===== config.mk =====
export PLATFORM = asap7
export DESIGN_NAME = mac_sequencer
export DESIGN_NICKNAME = d
export VERILOG_FILES = /design/src/rtl/mac_sequencer.sv
export SDC_FILE = /design/constraint.sdc
export NUM_CORES = 1
export LEC_CHECK = 0
export BUFFER_PORTS_ARGS = -buffer_cell BUFx2_ASAP7_75t_R
export CELL_PAD_IN_SITES_DETAIL_PLACEMENT = 0
export CELL_PAD_IN_SITES_GLOBAL_PLACEMENT = 1
export CORE_AREA = 1 1 12.4 12.6
export CORNER = WC
export DETAILED_ROUTE_END_ITERATION = 8
export DIE_AREA = 0 0 13.4 13.6
export GPL_TIMING_DRIVEN = 0
export MAX_ROUTING_LAYER = M5
export PLACE_DENSITY_LB_ADDON = 0.1
export SETUP_SLACK_MARGIN = 40.0
export SYNTH_ARGS = -nofsm -noshare
export SYNTH_HDL_FRONTEND = slang
export SYNTH_SLANG_ARGS = --single-unit

===== constraint.sdc =====
# times in ps, capacitances in fF
create_clock -name clk -period 510 [get_ports clk]
set_input_delay 51 -clock clk [delete_from_list [all_inputs] [get_ports clk]]
set_output_delay 51 -clock clk [all_outputs]
set_load 5 [all_outputs]

===== src/rtl/mac_sequencer.sv =====
// mac_sequencer
//   Job controller for a single signed multiply-accumulate unit. A start
//   command carries a length K. The sequencer zeroes the MAC, streams K operand
//   pairs from an upstream valid/ready source into it, and waits for the final
//   accumulate to land. It then captures the accumulator and offers it on a
//   valid/ready result port.
//
// Ports
//   clk, rst          rising-edge clock, synchronous active-high reset
//   start, length     job request and pair count, sampled only when idle
//   op_a, op_b        signed operand pair from upstream
//   op_valid/op_ready upstream operand handshake
//   mac_clear         zeroes the MAC accumulator
//   mac_compute       MAC adds mac_a*mac_b at the end of the cycle
//   mac_a, mac_b      registered operands to the MAC
//   mac_acc           MAC accumulator value
//   res_data          captured dot-product result
//   res_valid/ready   downstream result handshake
//   busy              high whenever a job is in progress
//   done              one-cycle pulse after the result handshake

module mac_sequencer #(
  parameter int DATA_WIDTH = 8,
  parameter int ACC_WIDTH  = 32,
  parameter int LEN_WIDTH  = 16
) (
  input  logic                  clk,
  input  logic                  rst,
  input  logic                  start,
  input  logic [LEN_WIDTH-1:0]  length,
  input  logic [DATA_WIDTH-1:0] op_a,
  input  logic [DATA_WIDTH-1:0] op_b,
  input  logic                  op_valid,
  output logic                  op_ready,
  output logic                  mac_clear,
  output logic                  mac_compute,
  output logic [DATA_WIDTH-1:0] mac_a,
  output logic [DATA_WIDTH-1:0] mac_b,
  input  logic [ACC_WIDTH-1:0]  mac_acc,
  output logic [ACC_WIDTH-1:0]  res_data,
  output logic                  res_valid,
  input  logic                  res_ready,
  output logic                  busy,
  output logic                  done
);

  typedef enum logic [2:0] {
    S_IDLE,
    S_CLEAR,
    S_RUN,
    S_DRAIN,
    S_CAPTURE,
    S_OUTPUT
  } state_t;

  state_t               state;
  state_t               state_next;
  logic [LEN_WIDTH-1:0] remaining;
  logic                 beat;

  // Next-state and Moore output decode. op_ready depends on state alone, so
  // upstream never sees a combinational path from op_valid back to op_ready.
  always_comb begin
    state_next = state;
    mac_clear  = 1'b0;
    op_ready   = 1'b0;
    res_valid  = 1'b0;
    busy       = (state != S_IDLE);

    case (state)
      S_IDLE: begin
        if (start) state_next = S_CLEAR;
      end
      S_CLEAR: begin
        mac_clear = 1'b1;
        // A zero-length job skips straight to capturing the freshly cleared MAC.
        if (remaining != '0) state_next = S_RUN;
        else                 state_next = S_CAPTURE;
      end
      S_RUN: begin
        op_ready = 1'b1;
        if (op_valid && remaining == LEN_WIDTH'(1)) state_next = S_DRAIN;
      end
      S_DRAIN: begin
        // The final compute pulse is in flight; the MAC adds it at this edge.
        state_next = S_CAPTURE;
      end
      S_CAPTURE: begin
        state_next = S_OUTPUT;
      end
      S_OUTPUT: begin
        res_valid = 1'b1;
        if (res_ready) state_next = S_IDLE;
      end
      default: begin
        state_next = S_IDLE;
      end
    endcase
  end

  assign beat = op_valid && op_ready;

  // State register plus the datapath registers. mac_compute is delayed one
  // cycle so that it lines up with the operands registered on the same beat.
  always_ff @(posedge clk) begin
    if (rst) begin
      state       <= S_IDLE;
      remaining   <= '0;
      mac_a       <= '0;
      mac_b       <= '0;
      mac_compute <= 1'b0;
      res_data    <= '0;
      done        <= 1'b0;
    end else begin
      state       <= state_next;
      mac_compute <= (state == S_RUN) && op_valid;
      done        <= (state == S_OUTPUT) && res_ready;

      if (state == S_IDLE && start) begin
        remaining <= length;
      end else if (beat) begin
        remaining <= remaining - LEN_WIDTH'(1);
      end

      if (beat) begin
        mac_a <= op_a;
        mac_b <= op_b;
      end

      if (state == S_CAPTURE) begin
        res_data <= mac_acc;
      end
    end
  end

endmodule


# ---- Word-level counts from Yosys, hierarchy flattened
# Cells that the tools add are included.
# W data, S select, Z words.
dict set report word_totals {
  elab_cells 37
  input_bits 69
  regBits 69
  latchBits 0
  n_memories 0
  mem_bits_ro 0
  output_inout_bits 54
  ram_bits 0
}
dict set report classes {
  n_shift 0
  n_bitwise 0
  n_reduce_logical 10
  n_div 0
  order_cmp 0
  muxes 10
  add_sub_neg 1
  multipliers 0
  n_eq_ne 9
}
# operator n
set op_table {}
lappend op_table {{$mux W16} 2}
lappend op_table {{$pmux W3 S6} 1}
lappend op_table {{$eq A16 B1 Y1 const B} 1}
lappend op_table {{$reduce_bool A16 Y1} 1}
lappend op_table {{$sub A16 B1 Y16 const B} 1}
lappend op_table {{$mux W3} 4}
lappend op_table {{$eq A3 B2 Y1 const B} 2}
lappend op_table {{$eq A3 B3 Y1 const B} 2}
lappend op_table {{$ne A2 B2 Y1 const B} 3}
lappend op_table {{$logic_and A1 B1 Y1} 5}
lappend op_table {{$eq A3 B1 Y1 const B} 1}
lappend op_table {{$logic_not A3 Y1} 1}
lappend op_table {{$mux W1} 3}
lappend op_table {{$reduce_and A3 Y1} 1}
lappend op_table {{$reduce_bool A3 Y1} 1}
lappend op_table {{$reduce_bool A2 Y1} 1}

# ---- Logic depth before layout (Yosys ltp)
# Gate-level depths: netlist of the first run.
dict set report depth {
  ltp_word 5
  ltp_mapped 8
  depth_no_buf 5
}

# ---- Least setup slack after synthesis of the first run
# No wires, ideal clock.
dict set report synth_timing {
  path_type {register to register}
  from {register state[2]}
  to {register remaining[9]}
  setup_ps 27.4
  synth_period_minus_slack_ps 378.4
  arrival_ps 351.1
  t_required_ps 482.6
  n_path_buf 1
  slack_ps 131.6
  path_stages_with_launch 7
  path_cell_list {DFFHQNx1 -> BUFx6f -> AND2x2 -> AND4x1 -> AND3x4 -> AND5x1 -> OR3x2}
}
dict set report synth_via {
  elab_chain_cells 4
  word_cells_on_any_way 7
  cone_classes {1 x eq/ne; 2 x mux; 4 x reduce/logical}
}
# element line
set synth_rtl {}
lappend synth_rtl {{start, declared} 56} ;# state_t state;
lappend synth_rtl {{start signal, assigned} 115} ;# state <= state_next;
lappend synth_rtl {{$eq A3 B2 Y1} 70} ;# case (state)
lappend synth_rtl {{$mux W1} 70}
lappend synth_rtl {{$logic_and A1 B1 Y1} 101} ;# assign beat = op_valid && op_ready;
lappend synth_rtl {{$reduce_bool A2 Y1 (no line)} -}
lappend synth_rtl {{end signal, assigned} 120} ;# remaining <= length;
lappend synth_rtl {{end signal, assigned} 122} ;# remaining <= remaining - LEN_WIDTH'(1);
lappend synth_rtl {{end, declared} 58} ;# logic [LEN_WIDTH-1:0] remaining;
# Parallel ways exist; a longest one is shown, timed or not.
# A chain may end at the register's enable or synchronous reset.

# ---- Worst setup path in the final report of the first run
dict set report layout_timing {
  from {register state[0]}
  to {output port op_ready}
}
dict set report layout_via {
  elab_chain_cells 2
}
# element line
set layout_rtl {}
lappend layout_rtl {{$eq A3 B2 Y1} 70}
lappend layout_rtl {{$mux W1} 70}
lappend layout_rtl {{end, declared} 34} ;# output logic op_ready,
# No other way between the ends.

==> impl_metrics.ini, run 1 <==
[worst_setup_path]
required_ps = 459
endpoint_kind = primary output
cp_cell_sequence = BUFx6f -> INVx3 -> OR3x1 -> INVx1 -> BUFx2
crit_cells = 5
r2r_setup_slack_ps = 110
slowest_stage = DFFHQNx1
reg2reg_from = state[1]
timing.rr.end = res_data[10]
cpLargestDelayFamily = buffers and inverters
cpPeakStageDelay_ps = 83
path_buf_inv = 4
r2r_cells = 8
cp-start-kind = flop
crit_arrival_ps = 362
crit_fanout = 8
criticalPathCategory = flop to primary output

[layout]
utilization_pct = 49.7
syn_to_final_growth_pct = 26.9
nets = 619
num-fill-cells = 748
drive_gt1_share_pct = 56.8
insertedDiodeCount = 0

[route]
vias = 3825
drtAntennaViolNets = 0
via_per_inst = 5.99
drcViolationCount = 0
drtIter0Drc = 51
first_pass_iters = 3
wirelength_mm = 1.10
drt-wirelength-per-cell_um = 1.72

[clock_network]
cts_buffers = 9
clockBufferDepth = 2
cts.sinks = 69
cts_tree = done
cts-hold-fix-buffers = 5
cts-htree-levels = 3
cts_setup_buffers = 0
clockRootBuffer = BUFx4
cts-resized-gates = 0
clk_latency_ps = 91
clkTransAtPathRegs_ps = 32

[die]
fp.dieW_um = 13.4
die_area_um2 = 182
pin_count = 123
num_rows = 42
start_util_pct = 39.2
die_h_um = 13.6
core_um2 = 129

[timing]
min_period_ps = 413
slew_viol_final = 0
hold_violations = 0
setup_tns_ps = 0
rsz0062_at_grt = false
post-route-period-util_pct = 80.9
worst_pin_slew_ps = 129
fmax_mhz = 2420
relSlewSlack_pct = 59.7
fin_worst_skew_ps = 5.63
setup_violations = 0
hold_ws_ps = 10.3

[synth]
avgSynthCellArea_um2 = 0.123
syn-num-nets = 480
syn_inst = 411
seq_area_frac_synth_pct = 39.9
synth.cell_area_um2 = 50.4
yosysWarningCount = 1
ys_seq_elements = 69
synth.distinct_cells = 33

[global_routing]
grt_pass1_wl_mm = 1.72
grt-ovfl-total = 0
first_global_vias = 3654
grt_max_degree = 12
grt_usage_pct = 9.83

[run]
drv_cap = 0

[power_and_ir_drop]
power.density_mw_per_mm2 = 7740
power.leakage_nw = 941
peakVddDrop_mv = 2.25

[min_path]
hp-class = primary input to flop
min_from = res_ready
whs_path_depth = 3
whs_endpoint = done

[placed_design]
post-dp-hpwl_um = 829
io_buffers = 122
gp_congestion = 0.566

[run_status]
status = complete, no violations
-- worst min-delay path, delay by kind of cell --
kind | cells | cell delay, ps
buffers and inverters | 2 | 51
and+or+nand+nor | 1 | 22
-- cells in the final DEF (no fill, tap or decap) --
master	n
AOI22x1	1
INVx1	58
AO21x1	9
AND2x4	1
INVx4	1
DFFHQNx1	69
OR3x2	1
AND4x1	9
BUFx4	9
OR2x2	16
OR3x1	10
AND2x2	9
BUFx6f	4
NOR2x1	7
OAI22x1	1
AOI21x1	17
NAND2x1	37
BUFx10	2
INVx3	4
OA21x2	7
AO32x1	1
AND3x4	2
XNOR2x2	2
AND3x1	12
AO31x2	1
AO221x1	1
AO22x1	2
BUFx2	193
BUFx4f	4
BUFx3	5
AND5x1	3
NAND3x1	1
AND5x2	1
OR4x1	2
OA211x2	53
-- sequential cells by signal (all words and copies together) (netlist names) --
signal       cells
mac_compute      1
mac_b            8
done             1
mac_a            8
res_data        32
state            3
remaining       16
-- power breakdown --
group          switching [mW]  leakage (nW)  internal, mW
Clock                  0.0435          30.2        0.0459
Combinational           0.113           732         0.106
Sequential             0.0161           179         0.169
Total                   0.173           941         0.321
-- synthesized netlist by cell type --
library cell | number | share of area, %
AO32x1 | 1 | 0.23
OR4x1 | 2 | 0.41
XNOR2x2 | 2 | 0.64
OA211x2 | 53 | 12
NAND2x1 | 37 | 6.4
AND5x2 | 1 | 0.58
AOI21x1 | 17 | 3.9
AND5x1 | 3 | 0.69
BUFx3 | 5 | 0.87
INVx4 | 1 | 0.17
AO22x1 | 2 | 0.52
AOI22x1 | 1 | 0.29
NAND3x1 | 1 | 0.32
OR2x2 | 16 | 2.8
NOR2x1 | 7 | 1.2
AND2x2 | 9 | 1.6
BUFx6f | 4 | 1.2
OR3x1 | 10 | 1.7
INVx3 | 2 | 0.29
AO21x1 | 9 | 1.6
AND3x4 | 2 | 0.81
AND4x1 | 9 | 1.8
OA21x2 | 7 | 1.4
INVx1 | 58 | 5.0
AND2x4 | 1 | 0.29
BUFx2 | 64 | 9.3
AO31x2 | 1 | 0.46
DFFHQNx1 | 69 | 40
BUFx4f | 2 | 0.46
AO221x1 | 1 | 0.29
AND3x1 | 12 | 2.1
OR3x2 | 1 | 0.20
OAI22x1 | 1 | 0.29
-- layer usage --
metal | vias to the layer above | global-route usage, % | wire length, µm
M1 | 1593 | - | -
M2 | 1946 | 18.0 | 484
M3 | 219 | 13.1 | 458
M4 | 67 | 2.70 | 92
M5 | 0 | 3.38 | 60
M6 | 0 | - | 0
M7 | - | - | 0
-- per-stage QoR --
stage,power [mW],cell area [µm²],instances,setup slack [ps]
2_1_floorplan,0.368,50.4,411,132
3_3_place_gp,0.410,61.7,617,109
3_5_place_dp,0.410,61.7,617,109
4_1_cts,0.499,63.9,638,95.1
5_1_grt,0.513,63.9,639,78.6
6_report,0.495,63.9,639,97.4
-- final cells by class --
cell class              count  area (µm²)  share of cell area [%]
well taps                  84        2.45                    3.83
repair buffers            128        9.33                    14.6
multi-input cells         206        21.6                    33.7
clock inverters             2       0.146                   0.228
flip-flops and latches     69        20.1                    31.5
clock buffers              14        1.63                    2.55
inverters                  61        2.77                    4.33
plain buffers              75        5.92                    9.26
-- cells by family (layout without fill, tap and decap cells) --
group,count (synthesis),in the layout,synth area share [%]
xor+xnor,2,2,0.637
simple gates,111,111,20.9
buf+inv,136,280,17.2
compound gates,93,93,21.3
flops,69,69,39.9
-- worst max path at each step --
| stage | start | end | slack [ps] |
|---|---|---|---|
| finish | state[0] | op_ready | 97 |
| global route | state[0] | op_ready | 79 |
| CTS | state[2] | op_ready | 95 |
| detailed placement | state[1] | res_data[10] | 109 |
| global placement | state[1] | res_data[16] | 109 |
| floorplan | state[2] | remaining[9] | 132 |
Power figures use the tool's default switching activity.
==> run 2, diff against run 1 <==
Settings changed: CORE_AREA 1 1 12.4 12.6 to 1 1 13 13.2, DIE_AREA 0 0 13.4 13.6 to 0 0 14 14.2.
Clock period 510 ps to 340 ps, I/O delays scaled along.
==> run 2 against run 1 <==
The run now ends with negative setup slack unresolved. Power up 77%. Global-route usage up 0.18 points. Non-clock buffer count up 68. Via count up 7.5%. Cell area up 17%. Combinational power up 100%. Clock skew up 0.30 ps. Critical path type is now flop to flop. Critical endpoint is now mac_b[6].
==> impl_metrics.ini, run 2 (synthesized netlist as in run 1, its figures left out) <==
[min_path]
whs_endpoint = remaining[12]
hp-class = primary input to flop
whs_path_depth = 3
min_from = length[12]

[timing]
fin_worst_skew_ps = 5.93
worst_pin_slew_ps = 101
relSlewSlack_pct = 68.4
min_period_ps = 390
hold_ws_ps = 8.24
rsz0062_at_grt = true
setup_violations = 67
hold_violations = 0
setup_ws_ps = -50.0
fmax_mhz = 2560
setup_tns_ps = -2056
slew_viol_final = 0
post-route-period-util_pct = 115

[die]
start_util_pct = 35.5
core_um2 = 142
num_rows = 44
die_area_um2 = 199
pin_count = 123
fp.dieW_um = 14
die_h_um = 14.2

[layout]
syn_to_final_growth_pct = 48.1
final_common_cell = BUFx2
top_register = res_data
reg.largest.list = res_data: 32 flops, remaining: 16 flops
final_cell_mix = 186 x BUFx2, 69 x DFFHQNx1, 60 x BUFx3
utilization_pct = 52.6
largest_reg_flops = 32
fin_area_um2 = 74.6
num-fill-cells = 787
drive_gt1_share_pct = 66.6
insertedDiodeCount = 0
nets = 687

[clock_network]
clkTransAtPathRegs_ps = 34
clockRootBuffer = BUFx4
clockBufferDepth = 2
clk_latency_ps = 92
cts_tree = done
cts_buffers = 9
cts-htree-levels = 3
cts.sinks = 69

[placed_design]
gp_congestion = 0.562
place_area_um2 = 64.9
io_buffers = 122
post-dp-hpwl_um = 864

[worst_setup_path]
reg2reg_from = state[2]
crit_fanout = 10
cp-start-kind = flop
path_buf_inv = 5
cpLargestDelayFamily = buffers and inverters
cpMostUsedCell = BUFx6f
slowest_stage = DFFHQNx1
required_ps = 429
crit_arrival_ps = 479
r2r_cells = 8
criticalPathCategory = flop to flop
cpPeakStageDelay_ps = 83
r2r_setup_slack_ps = -50
timing.rr.end = mac_b[6]
cp_cell_sequence = BUFx6f -> INVx4 -> OR4x1 -> BUFx3 -> BUFx6f -> OR2x2 -> OA211x2 -> BUFx2
endpoint_kind = flop

[run]
drv_cap = 0

[route]
drtAntennaViolNets = 0
wl_m3_um = 562
wirelength_m2_um = 514
drtIter0Drc = 34
first_pass_iters = 3
drt-wirelength-per-cell_um = 1.73
vias = 4113
drcViolationCount = 0
via_per_inst = 5.78
wirelength_mm = 1.23
m4_length_um = 81

[global_routing]
grt_pass1_wl_mm = 1.90
grt-ovfl-total = 0
grt_max_degree = 12
first_global_vias = 4069
grt_usage_pct = 10.0

[power_and_ir_drop]
power.leakage_nw = 1250
swShare_pct = 33.5
finalPower_mw = 0.876
seq_power_share_pct = 31.4
combPwrFrac_pct = 50.7
clockPowerShare_pct = 17.8
peakVddDrop_mv = 3.08
power.density_mw_per_mm2 = 11700
p_sw_mw = 0.293
p_int_mw = 0.581

[run_status]
status = complete, but fails checks
violations = negative setup slack
-- run 2: cell count changes in the layout (fill, tap and decap cells not counted), moves of 4 or more --
cell	previous run	this run
BUFx3	5	60
NAND2x1	37	13
NAND2x2	0	24
BUFx6f	4	18
BUFx12f	0	9
BUFx2	193	186
AND4x1	9	5
AND4x2	0	4
-- run 2: stage by stage --
stage,setup WS (ps),cells
2_1_floorplan,-35.3,411
3_5_place_dp,-54.2,621
6_report,-50.0,711
4_1_cts,-50.8,684
5_1_grt,-58.5,711
3_3_place_gp,-55.7,621
-- run 2: area by class of cell --
class | instances | area [µm²] | area share [%]
clock inverters | 1 | 0.0729 | 0.0977
multi-input cells | 206 | 23.3 | 31.3
inverters | 61 | 2.86 | 3.83
flip-flops and latches | 69 | 20.1 | 27.0
well taps | 88 | 2.57 | 3.44
plain buffers | 75 | 7.92 | 10.6
repair buffers | 196 | 15.7 | 21.1
clock buffers | 15 | 2.03 | 2.72
-- run 2: worst max path at each step --
stage / from / to / slack (ps) / depth (start not counted)
final: state[2] / mac_b[6] / -50 / 8
after detailed placement: state[0] / remaining[11] / -54 / 7
after global routing: state[2] / remaining[11] / -58 / 8
after global placement: state[2] / remaining[11] / -56 / 7
after floorplan: state[2] / remaining[11] / -35 / 8
after CTS: state[2] / remaining[11] / -51 / 8
-- run 2: what timing repair did --
action                                 in CTS  in global routing
setup endpoints to repair                  72                 84
setup buffers                              28                 23
pin swaps                                   5                 11
cloned                                      6                  1
endpoints found under the hold margin       8                  3
hold buffers                               13                  3
resized for setup                          37                 17
-- run 2: power groups by stage --
stage	Sequential (mW)	Combinational (mW)	Clock [mW]
2_1_floorplan	0.288	0.302	0
3_3_place_gp	0.290	0.364	0
3_5_place_dp	0.291	0.365	0
4_1_cts	0.278	0.417	0.160
5_1_grt	0.277	0.464	0.166
6_report	0.275	0.444	0.156
-- run 2: worst min-delay path: stages --
cell    delay [ps]
BUFx2           24
AO21x1          30
OA21x2          34
-- run 2: per-layer routing --
metal	vias to the layer above	share of wire [%]	global-route usage, %
M7	-	0	-
M6	0	0	-
M5	0	5.9	3.63
M4	77	6.6	2.00
M3	206	46	14.9
M2	2101	42	17.0
M1	1729	-	-
==> run 3, diff against run 2 <==
Settings changed: BUFFER_PORTS_ARGS -buffer_cell BUFx2_ASAP7_75t_R to -buffer_cell BUFx4_ASAP7_75t_R.
==> run 3 against run 2 <==
The run still ends with negative setup slack unresolved. Sequential cell count did not move. Clock skew up 0.16 ps. Wire length grew 1.2%. Core utilization up 3.2 points. Count of clock-buffer cells in the layout is 3 lower. Die area unchanged. Worst hold slack better by 1.2 ps. First-iteration DRC count grew to 2.7 times the previous value. Critical endpoint is now remaining[11]. Highest routed layer unchanged.
==> impl_metrics.ini, run 3 (synthesized netlist as in run 1, its figures left out) <==
[die]
die_area_um2 = 199
die_h_um = 14.2
core_um2 = 142
num_rows = 44
fp.dieW_um = 14
start_util_pct = 35.5
pin_count = 123

[clock_network]
clockRootBuffer = BUFx4
clkTransAtPathRegs_ps = 36
cts-htree-levels = 3
clk_latency_ps = 92
cts_buffers = 9
cts.sinks = 69
clockBufferDepth = 2
cts_tree = done

[power_and_ir_drop]
power.leakage_nw = 1440
peakVddDrop_mv = 3.48
power.density_mw_per_mm2 = 11400
finalPower_mw = 0.904

[route]
vias = 4174
wirelength_mm = 1.25
via_per_inst = 5.85
drcViolationCount = 0
drtIter0Drc = 93
first_pass_iters = 4
drt-wirelength-per-cell_um = 1.75
drtAntennaViolNets = 0

[layout]
final_cell_mix = 124 x BUFx4, 69 x DFFHQNx1, 63 x BUFx3
syn_to_final_growth_pct = 57.2
top_register = res_data
nets = 689
insertedDiodeCount = 0
reg.largest.list = res_data: 32 flops, remaining: 16 flops
final_common_cell = BUFx4
largest_reg_flops = 32
drive_gt1_share_pct = 67.2

[placed_design]
gp_congestion = 0.564
io_buffers = 122
post-dp-hpwl_um = 865
pre_cts_ws_ps = -52.4

[run_status]
violations = negative setup slack
status = complete, but fails checks

[worst_setup_path]
crit_arrival_ps = 462
required_ps = 414
reg2reg_from = state[2]
criticalPathCategory = flop to flop
cpPeakStageDelay_ps = 84
slowest_stage = DFFHQNx1
endpoint_kind = flop
cp_cell_sequence = BUFx6f -> INVx5 -> OR4x1 -> BUFx6f -> OA211x2 -> NOR2x1 -> OA211x2 -> BUFx3
crit_start = state[2]
crit_fanout = 10
crit_path_end = remaining[11]
r2r_setup_slack_ps = -48
cp-start-kind = flop
r2r_cells = 8
timing.rr.end = remaining[11]

[min_path]
hp-class = primary input to flop

[timing]
setup_tns_ps = -1936
fin_worst_skew_ps = 6.10
min_period_ps = 388
worst_pin_slew_ps = 101
slew_viol_final = 0
hold_violations = 0
setup_ws_ps = -48.4
relSlewSlack_pct = 68.5
fmax_mhz = 2570
setup_violations = 69
post-route-period-util_pct = 114
rsz0062_at_grt = true
hold_ws_ps = 9.41

[global_routing]
grt-ovfl-total = 0
grt_pass1_wl_mm = 1.88
first_global_vias = 3931
grt_max_degree = 13
grt_usage_pct = 9.87

[run]
drv_cap = 0
[run 3: where the power goes]
part / total [mW] / switching [mW] / internal [mW]
registers: 0.274 / 0.0199 / 0.254
logic: 0.485 / 0.211 / 0.273
clock network: 0.145 / 0.0715 / 0.0730
total: 0.904 / 0.302 / 0.600
[run 3: worst min path at each step]
stage / startpoint / end / slack [ps] / cells after the start
floorplan: res_ready / done / 37 / 1
global placement: res_ready / done / 78 / 2
detailed placement: res_ready / done / 77 / 2
CTS: length[3] / remaining[3] / 6 / 4
global route: length[13] / remaining[13] / 5 / 4
finish: length[3] / remaining[3] / 9 / 4
[run 3: area by class of cell]
type                    count  area, µm²
plain buffers              75       8.09
clock buffers              12       1.59
clock inverters             4      0.321
fillers                   805       62.6
inverters                  61       2.87
multi-input cells         206       23.7
flip-flops and latches     69       20.1
well taps                  88       2.57
repair buffers            198       19.9
[run 3: layer usage]
| metal | share of wire (%) | track usage [%] | routed length, µm | vias to the layer above |
|---|---|---|---|---|
| M7 | 0 | - | 0 | - |
| M1 | - | - | - | 1733 |
| M2 | 41 | 17.0 | 515 | 2158 |
| M5 | 5.5 | 3.44 | 69 | 0 |
| M4 | 6.3 | 2.17 | 79 | 75 |
| M6 | 0 | - | 0 | 0 |
| M3 | 47 | 14.5 | 582 | 208 |
[run 3: metrics by stage]
step	std cells	util, %	cell area (µm²)
after floorplan	411	-	53.5
after global placement	621	48.3	68.5
after detailed placement	621	48.3	68.5
after CTS	677	53.4	75.6
after global routing	713	55.9	79.2
final	713	55.9	79.2
[run 3: critical path: cells and delay by family, from the launching register on]
| family | cells | cell delay, ps |
|---|---|---|
| compound gates | 2 | 90 |
| buf+inv | 4 | 112 |
| flops | 1 | 84 |
| simple gates | 2 | 82 |
[run 3: timing repair]
action | CTS | global route
cloned | 5 | 2
gates resized for setup | 46 | 34
endpoints found under the hold margin | 6 | 0
hold buffers | 7 | 0
endpoints found under the setup margin | 72 | 90
pin swaps | 14 | 25
setup buffers | 28 | 34
